--- config.mk ---
export PLATFORM = ihp-sg13g2
export DESIGN_NAME = nmi_clint
export DESIGN_NICKNAME = d
export VERILOG_FILES = /design/src/rtl/nmi_clint_pkg.sv /design/src/rtl/nmi_clint_timer.sv /design/src/rtl/nmi_clint.sv
export SDC_FILE = /design/constraint.sdc
export NUM_CORES = 1
export LEC_CHECK = 0
export ABC_AREA = 0
export BUFFER_PORTS_ARGS = -buffer_cell sg13g2_buf_2
export CAP_MARGIN = 10
export CELL_PAD_IN_SITES_DETAIL_PLACEMENT = 1
export CELL_PAD_IN_SITES_GLOBAL_PLACEMENT = 2
export CORE_MARGIN = 22
export CORE_UTILIZATION = 41
export CTS_BUF_LIST = sg13g2_buf_8
export DETAILED_ROUTE_END_ITERATION = 10
export PLACE_DENSITY = 0.86
export SLEW_MARGIN = 25
export SYNTH_ARGS = -nofsm -noshare
export SYNTH_HDL_FRONTEND = slang
export SYNTH_SLANG_ARGS = --single-unit
export TNS_END_PERCENT = 30
--- constraint.sdc ---
create_clock -name clk_i -period 5.8 [get_ports clk_i]
set_clock_uncertainty 0.15 [all_clocks]
set_input_delay 0.29 -clock clk_i [delete_from_list [all_inputs] [get_ports clk_i]]
set_output_delay 0.29 -clock clk_i [all_outputs]
set_load 0.05 [all_outputs]
--- src/rtl/nmi_clint_pkg.sv ---
// Shared register offsets and helpers for the nmi_clint machine-timer / software-interrupt block.
package nmi_clint_pkg;

  localparam logic [5:0] MSIP_OFS        = 6'h00;
  localparam logic [5:0] MTIMECMP_LO_OFS = 6'h08;
  localparam logic [5:0] MTIMECMP_HI_OFS = 6'h0C;
  localparam logic [5:0] MTIME_LO_OFS    = 6'h10;
  localparam logic [5:0] MTIME_HI_OFS    = 6'h14;
  localparam logic [5:0] PRESCALE_OFS    = 6'h18;
  localparam logic [5:0] CTRL_OFS        = 6'h1C;

  // Byte-lane merge of a bus write into the current register value.
  function automatic logic [31:0] merge32(input logic [31:0] old_val,
                                          input logic [31:0] wdata,
                                          input logic [3:0]  wstrb);
    logic [31:0] res;
    res = old_val;
    for (int i = 0; i < 4; i++) begin
      if (wstrb[i]) res[8*i +: 8] = wdata[8*i +: 8];
    end
    return res;
  endfunction

endpackage

--- src/rtl/nmi_clint_timer.sv ---
// Prescaled 64-bit mtime counter with per-word write ports and registered mtime >= mtimecmp flag.
module nmi_clint_timer (
  input  logic        clk_i,
  input  logic        rst_i,
  input  logic        en_i,
  input  logic [15:0] prescale_i,
  input  logic        cnt_clr_i,
  input  logic        lo_we_i,
  input  logic        hi_we_i,
  input  logic [31:0] lo_wdata_i,
  input  logic [31:0] hi_wdata_i,
  input  logic [63:0] mtimecmp_i,
  output logic [63:0] mtime_o,
  output logic        timer_irq_o
);

  logic [15:0] cnt_q;
  logic [63:0] mtime_q;
  logic        irq_q;
  logic        tick;

  // A prescale write restarts the period, so no tick is taken on that edge.
  assign tick = en_i && !cnt_clr_i && (cnt_q == prescale_i);

  // NOTE: sequential state uses non-blocking assignments so every flop samples pre-edge values.
  always_ff @(posedge clk_i or posedge rst_i) begin
    if (rst_i) begin
      cnt_q <= '0;
    end else if (cnt_clr_i) begin
      cnt_q <= '0;
    end else if (en_i) begin
      cnt_q <= (cnt_q == prescale_i) ? 16'd0 : cnt_q + 16'd1;
    end
  end

  // Software writes beat the tick: the increment is dropped on a write edge.
  always_ff @(posedge clk_i or posedge rst_i) begin
    if (rst_i) begin
      mtime_q <= '0;
    end else if (lo_we_i || hi_we_i) begin
      if (lo_we_i) mtime_q[31:0]  <= lo_wdata_i;
      if (hi_we_i) mtime_q[63:32] <= hi_wdata_i;
    end else if (tick) begin
      mtime_q <= mtime_q + 64'd1;
    end
  end

  always_ff @(posedge clk_i or posedge rst_i) begin
    if (rst_i) irq_q <= 1'b0;
    else       irq_q <= (mtime_q >= mtimecmp_i);
  end

  assign mtime_o     = mtime_q;
  assign timer_irq_o = irq_q;

endmodule

--- src/rtl/nmi_clint.sv ---
// CLINT-style timer and software-interrupt slave on the NMI bus; drives the core's soft and timer irqs.
module nmi_clint
  import nmi_clint_pkg::*;
#(
  parameter logic [31:0] BASE_ADDR    = 32'h0200_0000,
  parameter logic [15:0] PRESCALE_RST = 16'd0,
  parameter logic        EN_RST       = 1'b1
) (
  input  logic        clk_i,
  input  logic        rst_i,
  input  logic        nmi_valid_i,
  output logic        nmi_ready_o,
  input  logic [31:0] nmi_addr_i,
  input  logic [31:0] nmi_wdata_i,
  input  logic [3:0]  nmi_wstrb_i,
  output logic [31:0] nmi_rdata_o,
  output logic        soft_irq_o,
  output logic        timer_irq_o
);

  logic        ready_q;
  logic [31:0] rdata_q;
  logic        msip_q;
  logic        soft_q;
  logic        en_q;
  logic [15:0] prescale_q;
  logic [63:0] mtimecmp_q;
  logic [31:0] hi_shadow_q;
  logic [63:0] mtime;

  logic        hit;
  logic        accept;
  logic        is_wr;
  logic        wr_en;
  logic        rd_en;
  logic [5:0]  ofs;
  logic [31:0] cur_word;
  logic [31:0] rd_word;
  logic [31:0] wr_word;

  assign ofs    = nmi_addr_i[5:0];
  assign hit    = (nmi_addr_i[31:6] == BASE_ADDR[31:6]);
  assign accept = nmi_valid_i && hit && !ready_q;
  assign is_wr  = |nmi_wstrb_i;
  assign wr_en  = accept && is_wr;
  assign rd_en  = accept && !is_wr;

  // cur_word is the live register value (write-merge base); reads of MTIME_HI see the shadow instead.
  // NOTE: every always_comb output gets a default first so no latch can be inferred.
  always_comb begin
    cur_word = '0;
    case (ofs)
      MSIP_OFS:        cur_word = {31'd0, msip_q};
      MTIMECMP_LO_OFS: cur_word = mtimecmp_q[31:0];
      MTIMECMP_HI_OFS: cur_word = mtimecmp_q[63:32];
      MTIME_LO_OFS:    cur_word = mtime[31:0];
      MTIME_HI_OFS:    cur_word = mtime[63:32];
      PRESCALE_OFS:    cur_word = {16'd0, prescale_q};
      CTRL_OFS:        cur_word = {31'd0, en_q};
      default:         cur_word = '0;
    endcase
    rd_word = (ofs == MTIME_HI_OFS) ? hi_shadow_q : cur_word;
  end

  assign wr_word = merge32(cur_word, nmi_wdata_i, nmi_wstrb_i);

  // Single-outstanding handshake: ready is a one-cycle pulse, so valid is ignored while it is high.
  always_ff @(posedge clk_i or posedge rst_i) begin
    if (rst_i) begin
      ready_q     <= 1'b0;
      rdata_q     <= '0;
      hi_shadow_q <= '0;
    end else begin
      ready_q <= accept;
      rdata_q <= rd_en ? rd_word : 32'd0;
      if (rd_en && ofs == MTIME_LO_OFS) hi_shadow_q <= mtime[63:32];
    end
  end

  always_ff @(posedge clk_i or posedge rst_i) begin
    if (rst_i) begin
      msip_q     <= 1'b0;
      soft_q     <= 1'b0;
      en_q       <= EN_RST;
      prescale_q <= PRESCALE_RST;
      mtimecmp_q <= '1;
    end else begin
      soft_q <= msip_q;
      if (wr_en) begin
        case (ofs)
          MSIP_OFS:        msip_q            <= wr_word[0];
          MTIMECMP_LO_OFS: mtimecmp_q[31:0]  <= wr_word;
          MTIMECMP_HI_OFS: mtimecmp_q[63:32] <= wr_word;
          PRESCALE_OFS:    prescale_q        <= wr_word[15:0];
          CTRL_OFS:        en_q              <= wr_word[0];
          default: ;
        endcase
      end
    end
  end

  nmi_clint_timer u_timer (
    .clk_i       (clk_i),
    .rst_i       (rst_i),
    .en_i        (en_q),
    .prescale_i  (prescale_q),
    .cnt_clr_i   (wr_en && ofs == PRESCALE_OFS),
    .lo_we_i     (wr_en && ofs == MTIME_LO_OFS),
    .hi_we_i     (wr_en && ofs == MTIME_HI_OFS),
    .lo_wdata_i  (wr_word),
    .hi_wdata_i  (wr_word),
    .mtimecmp_i  (mtimecmp_q),
    .mtime_o     (mtime),
    .timer_irq_o (timer_irq_o)
  );

  assign nmi_ready_o = ready_q;
  assign nmi_rdata_o = rdata_q;
  assign soft_irq_o  = soft_q;

endmodule

# Yosys cells after proc, flatten, opt, wreduce, memory -nomap -nowiden
# Cells that the tools add are included.
# W data, S select, Z words.
[word_totals]
ff_bits = 229
out_inout_bits = 35
in_bits = 71
wordCells = 65
[op_classes]
n_reduce_logical = 25
mux = 14
magnitude_cmp = 1
eq_ne = 10
add_sub_neg = 2
[op_table]
columns = ["operator", "n"]
rows = [
  ["$pmux W32 S7", 1],
  ["$mux W32", 4],
  ["$mux W64", 2],
  ["$add A64 B1 Y64 const B", 1],
  ["$ge A64 B64 Y1", 1],
  ["$mux W16", 3],
  ["$mux W8", 4],
  ["$eq A26 B20 Y1 const B", 1],
  ["$eq A6 B5 Y1 const B", 4],
  ["$add A16 B1 Y16 const B", 1],
  ["$eq A16 B16 Y1", 1],
  ["$reduce_and A2 Y1", 7],
  ["$eq A6 B4 Y1 const B", 2],
  ["$logic_and A1 B1 Y1", 10],
  ["$logic_not A6 Y1", 1],
  ["$ne A2 B1 Y1 const B", 2],
  ["$reduce_bool A2 Y1", 2],
  ["$reduce_or A4 Y1", 1],
  ["$logic_not A1 Y1", 3],
  ["$logic_or A1 B1 Y1", 1],
]

# Depth between registers and ports, before layout
# Gate-level depths: netlist (run 1).
[logic_depth]
word_depth = 10
depth_mapped = 13
depth_no_buf = 8

# Hierarchy
# From an unflattened synthesis (run 1), not the netlist that was laid out.
[unflattened]
cells_unflattened = 1650
area_unflattened_um2 = 25614.8
[modules_own_cells]
columns = ["mod", "seq_area_each_um2", "area_per_inst_um2", "cells_each", "n_inst"]
rows = [
  ["nmi_clint", 7250.3, 14019.6, 803, 1],
  ["nmi_clint_timer", 3968.1, 11595.2, 847, 1],
]

# Worst setup path before layout (run 1)
# OpenSTA, ideal clock, no wires.
[synth_path]
path_kind = "register to register"
from = "register u_timer.mtime_q[2], in the netlist u_timer.mtime_o[2]"
to = "register u_timer.mtime_q[63], in the netlist u_timer.mtime_o[63]"
arrival_ns = 1.659
path_stages_with_launch = 14
synth_period_minus_slack_ns = 1.936
required_time_ns = 5.523
path_slack_ns = 3.864
path_buffers = 5
setup_time_ns = 0.127
path_cell_list = "dfrbpq_1 buf_8 and3_1 buf_4 and4_1 buf_4 and4_1 buf_2 and4_1 buf_4 nand4_1 or3_1 o21ai_1 a22oi_1"
[synth_via]
elab_chain_len = 3
[synth_rtl]
columns = ["item", "line_no", "rtl"]
rows = [
  ["start: declaration", "nmi_clint_timer.sv:18", "logic [63:0] mtime_q;"],
  ["start signal: assignment", "nmi_clint_timer.sv:41", "if (lo_we_i) mtime_q[31:0] <= lo_wdata_i;"],
  ["start signal: assignment", "nmi_clint_timer.sv:44", "mtime_q <= mtime_q + 64'd1;"],
  ["$add A64 B1 Y64", "nmi_clint_timer.sv:44", ""],
  ["$mux W64", "nmi_clint_timer.sv:43", "end else if (tick) begin"],
  ["$mux W64", "nmi_clint_timer.sv:40", "end else if (lo_we_i || hi_we_i) begin"],
]
# Every way passes these cells. The select of a mux whose other input is x is not followed.
# A chain may end at the register's enable or synchronous reset.

# Worst setup path after layout (run 1)
[layout_path]
from = "input port nmi_addr_i[11]"
to = "register u_timer.mtime_q[63], in the netlist u_timer.mtime_o[63]"
[layout_via]
elab_chain_len = 10
word_cells_on_any_way = 15
cone_classes = "2 x eq/ne; 1 x mux; 12 x reduce/logical"
[layout_rtl]
columns = ["item", "line_no", "rtl"]
rows = [
  ["start: declaration", "nmi_clint.sv:13", "input logic [31:0] nmi_addr_i,"],
  ["$eq A26 B20 Y1 *", "nmi_clint.sv:42", "assign hit = (nmi_addr_i[31:6] == BASE_ADDR[31:6]);"],
  ["$logic_and A1 B1 Y1 * (2 in series)", "nmi_clint.sv:43", "assign accept = nmi_valid_i && hit && !ready_q;"],
  ["$logic_and A1 B1 Y1 *", "nmi_clint.sv:45", "assign wr_en = accept && is_wr;"],
  ["$logic_and A1 B1 Y1", "nmi_clint.sv:107", ".cnt_clr_i (wr_en && ofs == PRESCALE_OFS),"],
  ["$logic_not A1 Y1", "nmi_clint_timer.sv:23", "assign tick = en_i && !cnt_clr_i && (cnt_q == prescale_i);"],
  ["$logic_and A1 B1 Y1 (2 in series)", "nmi_clint_timer.sv:23", ""],
  ["$reduce_bool A2 Y1 (no line)", "n/a", ""],
  ["$reduce_and A2 Y1 (no line)", "n/a", ""],
  ["end signal: assignment", "nmi_clint_timer.sv:42", "if (hi_we_i) mtime_q[63:32] <= hi_wdata_i;"],
  ["end signal: assignment", "nmi_clint_timer.sv:44", ""],
]
# Mark *: on every way between the ends. The rest lies on a longest branch, timed or not.

==> results_dict.tcl, run 1 <==
set metrics [dict create \
    placementRows 64 \
    cts_buffers 38 \
    switching_share_pct 15.7 \
    ys_seq_area_share_pct 45.3 \
    cpPeakStageDelay_ns 0.47 \
    power_density_nw_per_um2 118 \
    dieArea_um2 84000 \
    ys_ff_latch 229 \
    path_class "in -> reg" \
    layout.cells.non_filler 1825 \
    cp_max_fo 8 \
    synth_warnings 1 \
    ant_nets 0 \
    leakagePower_nw 2010 \
    period_share_pct 45.6 \
    core_um2 59500 \
    power.switching_uw 492 \
    drive_above_1_share_pct 8.27 \
    startpoint_type "input port" \
    drv_slew 0 \
    path_clk_slew_ns 0.04 \
    cp.arrival_ns 2.64 \
    tightest_slew_ns 0.626 \
    grt_use_metal3_pct 16.5 \
    hold-worst-slack_ns 0.0686 \
    grt_start_max_net_pins 9 \
    area_growth_syn_to_layout_pct 6.96 \
    p_seq_share_pct 66.5 \
    n_tap_cell 0 \
    cts_hold_buf 0 \
    required_ns 5.79 \
    grt_use_total_pct 10.2 \
    setup_tns_ns 0 \
    avgRoutedWirePerCell_um 36.6 \
    cp_slowest_cell "nor4_2" \
    wl_mm 66.8 \
    fanout_violations 0 \
    grt_pass1_vias 13000 \
    nets 1892 \
    ios 106 \
    timing.fmax_mhz 378 \
    worst_slew_margin_rel_pct 75.0 \
    vias 12700 \
    synthCells 1682 \
    firstDrtPassIters 4 \
    p_int_mw 2.64 \
    clk_latency_ns 0.28 \
    status "complete, no violations" \
    htree_levels 3 \
    n_antenna_cell 0 \
    grt_busiest_layer "Metal2" \
    port_buffers 105 \
    cpMostUsedCell "buf_1" \
    pwr-share-clk_pct 30.3 \
    crit_family "simple AND/OR/NAND/NOR gates" \
    gp_congestion 0.509 \
    ir_worst_vdd_v 0.00135 \
    gr-total-overflow 0 \
    route.detailed.drc 0 \
    cts_resized 0 \
    post-dp-hpwl_mm 54.2 \
    min_period_ns 2.64 \
    crit_path_end_kind "flop" \
    antenna_found_initial 0 \
    first_iter_violations 778 \
    worstPathCellList "buf_2 -> nor4_1 -> nand4_1 -> nor4_2 -> and3_1 -> nand2_1 -> a22oi_1 -> buf_1 -> buf_1 -> buf_1 -> nand2_1 -> a22oi_1" \
    rsz0062_at_grt "false" \
    chipWidth_um 290 \
    cts_tree "done" \
    start_util_pct 41.7 \
    pwr-share-comb_pct 3.2 \
    synth.avg_cell_area_um2 14.7 \
    clock-sinks 229 \
    fp.dieH_um 290 \
    clock_path_buffers 3 \
    finalSetupViolCount 0 \
    final-hold-violation-count 0 \
    synth_area_um2 24800 \
    synthDistinctLibCells 31 \
    root_buffer "buf_8" \
    worstHoldPathType "in -> reg" \
    mappedNetlistNets 1753 \
    cp.buffers_inverters 4 \
    numPlacedInstances 1781 \
    grtUsagemetal4_pct 0.609 \
    cts_setup_buffers 0 \
    grt_pass1_wl_mm 99.3 \
    metal2_usage_pct 24.7 \
    max_cap_violations 0 \
    viasPerCell 6.96 \
]
[registers in the layout, indices dropped and copies added (netlist names)]
signal / cells
prescale_q: 16
u_timer.cnt_q: 16
en_q: 1
nmi_ready_o: 1
mtimecmp_q: 64
nmi_rdata_o: 32
u_timer.mtime_o: 64
soft_irq_o: 1
hi_shadow_q: 32
msip_q: 1
u_timer.timer_irq_o: 1
[power groups by stage]
stage	Sequential, mW	Clock [mW]	Combinational [mW]
2_1_floorplan	2.13	0	0.0505
3_3_place_gp	2.11	0	0.0985
3_5_place_dp	2.11	0	0.0995
4_1_cts	2.09	0.952	0.100
5_1_grt	2.08	1.01	0.108
6_report	2.09	0.951	0.100
[worst paths after layout]
| kind | depth (start not counted) | slack (ns) | to | startpoint |
|---|---|---|---|---|
| setup / recovery | 12 | 3.16 | u_timer.mtime_o[63] | nmi_addr_i[11] |
| min in group asynchronous | 2 | 0.26 | mtimecmp_q[29] | rst_i |
| hold / removal | 3 | 0.07 | nmi_ready_o | nmi_addr_i[25] |
| hold reg to reg | 2 | 0.14 | hi_shadow_q[12] | hi_shadow_q[12] |
| setup reg to reg | 11 | 3.16 | u_timer.mtime_o[63] | nmi_ready_o |
| max in group asynchronous | 9 | 3.80 | nmi_rdata_o[6] | rst_i |
[synth_stat cells]
cell	n	share of area, %
and2_1	30	1.1
xnor2_1	18	1.1
buf_1	113	3.3
a221oi_1	14	0.82
nor3_2	2	0.13
nor2b_1	7	0.26
nand3_1	64	2.3
a22oi_1	110	4.8
nor4_2	3	0.26
nor4_1	23	1.0
or2_1	14	0.51
a21oi_1	90	3.3
nand4_1	36	1.6
inv_1	93	2.0
nand2_1	234	6.9
a21o_1	15	0.77
nor3_1	42	1.5
nand2b_1	50	1.8
buf_4	10	0.59
and3_1	14	0.72
dfrbpq_1	229	45
and4_1	14	0.82
o21ai_1	212	7.8
nand3b_1	2	0.10
mux2_1	59	4.3
xor2_1	33	1.9
buf_2	34	1.2
or4_1	5	0.29
nor2_1	108	3.2
or3_1	2	0.10
buf_8	2	0.19
[placed cells by master, fill, tap and decap left out]
cell / count
a21oi_1: 90
or3_1: 2
and3_1: 14
nor3_1: 42
nor2_1: 108
or4_1: 5
nand4_1: 36
nand2_1: 234
buf_2: 105
nand3b_1: 2
mux2_1: 59
o21ai_1: 212
a22oi_1: 110
buf_8: 41
nor2b_1: 7
dfrbpq_1: 229
nor3_2: 2
xnor2_1: 18
nor4_2: 3
nand3_1: 64
nor4_1: 23
and2_1: 30
and4_1: 14
a221oi_1: 14
a21o_1: 15
inv_1: 96
nand2b_1: 50
buf_1: 153
or2_1: 14
xor2_1: 33
[cell families (layout without fill, tap and decap cells)]
group,count (synthesis),count (layout),synth area share (%)
AO/OA/AOI/OAI,441,441,17.5
XOR/XNOR,51,51,2.99
buffers and inverters,252,395,7.37
flip-flops,229,229,45.3
multiplexers,59,59,4.32
AND/OR/NAND/NOR,650,650,22.6
[worst min-delay path, stage by stage]
cell	delay (ns)
buf_2	0.06
nand4_1	0.04
nor3_1	0.06
[per-layer routing]
metal | wire length, um | share of wire [%]
Metal5 | 45 | 0.067
Metal4 | 2840 | 4.3
Metal3 | 30200 | 45
Metal2 | 33700 | 50
[metrics by stage]
stage | cell area, um^2 | setup slack [ns] | total power, mW | util (%)
finish | 26500 | 3.16 | 3.14 | 44.6
global route | 26500 | 2.96 | 3.20 | 44.6
CTS | 26500 | 3.16 | 3.14 | 44.6
detailed placement | 25500 | 2.88 | 2.21 | 42.9
global placement | 25500 | 3.05 | 2.21 | 42.9
floorplan | 24800 | 1.28 | 2.18 | -
[layout make-up]
class,count,area [um^2]
clock buffer,41,967
clock inverter,3,16.3
fill,4169,32900
inverter,93,506
multi-input combinational,1201,11700
sequential,229,11200
timing repair buffer,258,2060
Power figures use the tool's default switching activity.
==> inputs of run 2 (changes only) <==
- CORE_UTILIZATION: 41 -> 37
- PLACE_DENSITY: 0.86 -> 0.82
- clock period: 5.8 -> 2.1 ns (I/O delays scaled with it)
==> run 2 against run 1 <==
Net effect:
- utilization shrank 2.2 points
- sequential power grew to 2.8 times the previous value
- flip-flop and latch count is the same
- wire length grew 6.0%
- clock power grew to 2.8 times the previous value
- final area grew 6.4%
- combinational power grew to 3.1 times the previous value
- power grew to 2.8 times the previous value
- global-route usage shrank 0.42 points
- via count grew 4.8%
- critical endpoint is now u_timer.mtime_o[37]
- largest cell class unchanged
==> results_dict.tcl, run 2 (synthesis results as in run 1) <==
set metrics [dict create \
    power.switching_mw 1.40 \
    root_buffer "buf_8" \
    vias 13300 \
    final-hold-violation-count 0 \
    clock_path_buffers 3 \
    placementRows 68 \
    required_ns 2.12 \
    grt_pass1_vias 13700 \
    clk_latency_ns 0.29 \
    pwr-share-comb_pct 3.6 \
    post-route-util_pct 42.4 \
    r2r_start "prescale_q[11]" \
    r2r_setup_slack_ns 0.07 \
    leakagePower_nw 2350 \
    firstDrtPassIters 4 \
    grt_pass1_wl_mm 104 \
    worst_slew_margin_rel_pct 82.4 \
    worstHoldPathType "in -> reg" \
    cp.arrival_ns 2.05 \
    avgRoutedWirePerCell_um 35.9 \
    min_period_ns 2.03 \
    timing.fmax_mhz 492 \
    port_buffers 105 \
    htree_levels 3 \
    switching_share_pct 16.0 \
    finalSetupViolCount 0 \
    post-dp-hpwl_mm 57.5 \
    p_int_mw 7.36 \
    hold-worst-slack_ns 0.0455 \
    tightest_slew_ns 0.440 \
    ant_nets 0 \
    core_um2 66500 \
    worst_hold_path.endpoint "mtimecmp_q[44]" \
    max_cap_violations 0 \
    start_util_pct 37.3 \
    grt_start_max_net_pins 9 \
    period_share_pct 96.7 \
    area_growth_syn_to_layout_pct 13.8 \
    r2r_cells 10 \
    fanout_violations 0 \
    viasPerCell 6.76 \
    wl_metal2_mm 36.1 \
    drive_above_1_share_pct 11.5 \
    n_antenna_cell 0 \
    clock-sinks 229 \
    startpoint_type "flop" \
    n_tap_cell 0 \
    layout.cells.non_filler 1970 \
    nets 2039 \
    ios 106 \
    setup_tns_ns 0 \
    post-place-ws_ns 0.000860 \
    path_clk_slew_ns 0.03 \
    pwr-share-clk_pct 30.7 \
    gp_congestion 0.534 \
    drv_slew 0 \
    hold_path_depth 3 \
    place_area_um2 26800 \
    gr-total-overflow 0 \
    status "complete, no violations" \
    min-delay-start "nmi_wdata_i[12]" \
    route.metal3.wl_mm 32.7 \
    dieArea_um2 91700 \
    layout_commonest_cell "nand2_1" \
    r2r-end "u_timer.mtime_o[37]" \
    p_total_mw 8.77 \
    wl_metal4_mm 1.94 \
    first_iter_violations 716 \
    power_density_nw_per_um2 311 \
    numPlacedInstances 1901 \
    layout_common_cells "nand2_1, dfrbpq_1, o21ai_1" \
    top_layer "Metal5" \
    antenna_found_initial 0 \
    fin_area_um2 28200 \
    path_class "reg -> reg" \
    rsz0062_at_grt "true" \
    p_seq_share_pct 65.7 \
    cp_max_fo 8 \
    cts_tree "done" \
    cts_buffers 38 \
    route.detailed.drc 0 \
    postLayoutSetupSlackWorst_ns 0.0690 \
    wl_mm 70.8 \
    grt_use_total_pct 9.82 \
    ir_worst_vdd_v 0.00887 \
    crit_path_end_kind "flop" \
    fp.dieH_um 303 \
    chipWidth_um 303 \
]
## run 2: changes by cell type in the layout (fill, tap and decap cells not counted), moves of 2 or more
cell,delta
buf_2,+42
nor2b_1,-2
buf_1,+57
buf_4,+13
buf_8,+14
dlygate4sd3_1,+21
nor2b_2,+2
inv_1,-4
## run 2: worst max-delay path by stage
stage | startpoint | end | slack, ns
after global placement | nmi_addr_i[29] | u_timer.mtime_o[57] | 0.03
after floorplan | u_timer.mtime_o[2] | u_timer.mtime_o[63] | 0.16
after CTS | nmi_addr_i[3] | u_timer.mtime_o[12] | 0.03
after detailed placement | nmi_addr_i[29] | u_timer.mtime_o[6] | 0.0009
final | prescale_q[11] | u_timer.mtime_o[37] | 0.07
after global routing | u_timer.mtime_o[5] | u_timer.mtime_o[45] | -0.03
## run 2: metal layers
layer   up-vias  track usage (%)
Metal1     6596                -
Metal5        -                0
Metal3      282             16.3
Metal2     6434             23.6
Metal4        2            0.130
## run 2: area by class of cell
class	count	area, um^2
sequential	229	11200
timing repair buffer	405	3740
clock buffer	42	991
multi-input combinational	1201	11800
inverter	93	512
fill	4720	38300
## run 2: timing repair
| item | 4_1_cts | 5_1_grt |
|---|---|---|
| setup buffers | 0 | 6 |
| endpoints found under the setup margin | 0 | 70 |
| gates resized for setup | 0 | 7 |
| endpoints found under the hold margin | 37 | 0 |
| hold buffers | 21 | 0 |
## run 2: power by group through the flow
| stage | combinational (mW) | sequential, mW | clock [mW] |
|---|---|---|---|
| detailed placement | 0.287 | 5.82 | 0 |
| global placement | 0.282 | 5.82 | 0 |
| floorplan | 0.139 | 5.83 | 0 |
| global route | 0.339 | 5.76 | 2.85 |
| finish | 0.313 | 5.76 | 2.69 |
| CTS | 0.312 | 5.76 | 2.69 |
## run 2: critical path, cell delays in order, from the launching register on
cell and delay (ns):
dfrbpq_1 0.24, xor2_1 0.13, nor4_1 0.28, nand4_1 0.16
buf_2 0.13, or2_1 0.13, a22oi_1 0.19, buf_8 0.15
buf_1 0.17, buf_1 0.12, a21oi_1 0.06
==> inputs of run 3 (changes only) <==
- CORE_UTILIZATION: 37 -> 44
- PLACE_DENSITY: 0.82 -> 0.92
- clock period: 2.1 -> 2.45 ns (I/O delays scaled with it)
==> run 3 against run 2 <==
Net effect:
- register-to-register slack improved by 0.19 ns
- utilization rose by 6.7 points
- sequential power fell by 14%
- via count fell by 0.68%
- first-iteration DRC count rose by 14%
==> results_dict.tcl, run 3 (synthesis results as in run 1) <==
set metrics [dict create \
    critPathLaunch "nmi_addr_i[25]" \
    firstDrtPassIters 4 \
    ant_nets 0 \
    startpoint_type "input port" \
    placementRows 62 \
    cp.arrival_ns 2.39 \
    first_iter_violations 818 \
    hold-worst-slack_ns 0.0297 \
    route.metal3.wl_mm 30.6 \
    drv_slew 0 \
    antenna_found_initial 1 \
    grt_pass1_wl_mm 102 \
    cts_buffers 38 \
    r2r_setup_slack_ns 0.26 \
    r2r_start "u_timer.mtime_o[0]" \
    wl_metal4_mm 3.23 \
    path_clk_slew_ns 0.04 \
    post-dp-hpwl_mm 55.0 \
    post-place-ws_ns 0.177 \
    wl_mm 68.1 \
    postLayoutSetupSlackWorst_ns 0.0640 \
    fp.dieH_um 281 \
    dieArea_um2 79200 \
    ios 106 \
    clock-sinks 229 \
    start_util_pct 44.6 \
    path_class "in -> reg" \
    route.detailed.drc 0 \
    core_um2 55600 \
    ir_worst_vdd_v 0.00405 \
    avgRoutedWirePerCell_um 36.0 \
    rsz0062_at_grt "false" \
    cts_tree "done" \
    n_tap_cell 0 \
    worst_slew_margin_rel_pct 79.4 \
    period_share_pct 97.4 \
    power_density_nw_per_um2 273 \
    root_buffer "buf_8" \
    setup_tns_ns 0 \
    layout_common_cells "nand2_1, dfrbpq_1, o21ai_1" \
    layout_commonest_cell "nand2_1" \
    required_ns 2.46 \
    min_period_ns 2.39 \
    timing.fmax_mhz 419 \
    finalSetupViolCount 0 \
    clk_latency_ns 0.28 \
    viasPerCell 6.99 \
    r2r-end "u_timer.mtime_o[44]" \
    gp_congestion 0.507 \
    wl_metal2_mm 34.3 \
    clock_path_buffers 3 \
    r2r_cells 8 \
    grt_start_max_net_pins 9 \
    leakagePower_nw 1710 \
    grt_use_total_pct 11.1 \
    vias 13200 \
    worstHoldPathType "in -> reg" \
    htree_levels 3 \
    fanout_violations 0 \
    grt_pass1_vias 13400 \
    crit_path_end_kind "flop" \
    chipWidth_um 281 \
    area_growth_syn_to_layout_pct 10.1 \
    gr-total-overflow 0 \
    final-hold-violation-count 0 \
    cp_max_fo 8 \
    status "complete, no violations" \
    nets 1958 \
    endpoint "u_timer.mtime_o[35]" \
    tightest_slew_ns 0.517 \
    max_cap_violations 0 \
    n_fill_cell 3897 \
    drive_above_1_share_pct 9.26 \
    port_buffers 105 \
]
[run 3: worst min-delay path by stage]
stage / from / end / cells after the start
global route: nmi_wdata_i[28] / mtimecmp_q[28] / 3
finish: nmi_wdata_i[3] / mtimecmp_q[35] / 3
detailed placement: hi_shadow_q[26] / hi_shadow_q[26] / 2
floorplan: msip_q / soft_irq_o / 0
CTS: nmi_wdata_i[28] / mtimecmp_q[28] / 3
global placement: hi_shadow_q[15] / hi_shadow_q[15] / 2
[run 3: per-stage QoR]
| step | instances | instance area [um^2] | total power, mW | util (%) |
|---|---|---|---|---|
| final | 1893 | 27300 | 7.44 | 49.1 |
| after global routing | 1893 | 27300 | 7.61 | 49.1 |
| after CTS | 1890 | 27300 | 7.44 | 49.1 |
| after detailed placement | 1827 | 26000 | 5.23 | 46.7 |
| after global placement | 1827 | 26000 | 5.23 | 46.7 |
| after floorplan | 1682 | 24800 | 5.13 | - |
[run 3: layout make-up]
class	instances	area, um^2	share of cell area (%)
clock buffers	41	967	3.54
diodes	3	16.3	0.0598
repair buffers	324	2830	10.4
multi-input cells	1201	11800	43.0
inverters	93	508	1.86
clock inverters	2	12.7	0.0465
flip-flops and latches	229	11200	41.1
[run 3: power by group]
| group | switching [mW] | internal (mW) |
|---|---|---|
| Clock | 1.00 | 1.24 |
| Combinational | 0.161 | 0.100 |
| Sequential | 0.00000454 | 4.94 |
[run 3: layer usage]
metal   vias up  share of wire, %  global-route usage, %
Metal5        -             0.084                      0
Metal4       10               4.7                  0.566
Metal3      413                45                   17.7
Metal2     6365                50                   27.0
Metal1     6436                 -                      -
[run 3: critical path, stage by stage]
cell and delay (ns):
dlygate4sd3_1 0.35, buf_2 0.08, nand4_1 0.09, dlygate4sd3_1 0.42, nor3_1 0.22, nor2b_2 0.25
and3_1 0.28, buf_2 0.21, nand2b_1 0.17, o21ai_1 0.10, a22oi_1 0.10
[run 3: what timing repair did]
action,in CTS,in global routing
gates resized for setup,0,1
setup endpoints to repair,0,40
hold endpoints to repair,30,0
setup buffers,0,0
hold buffers,20,0
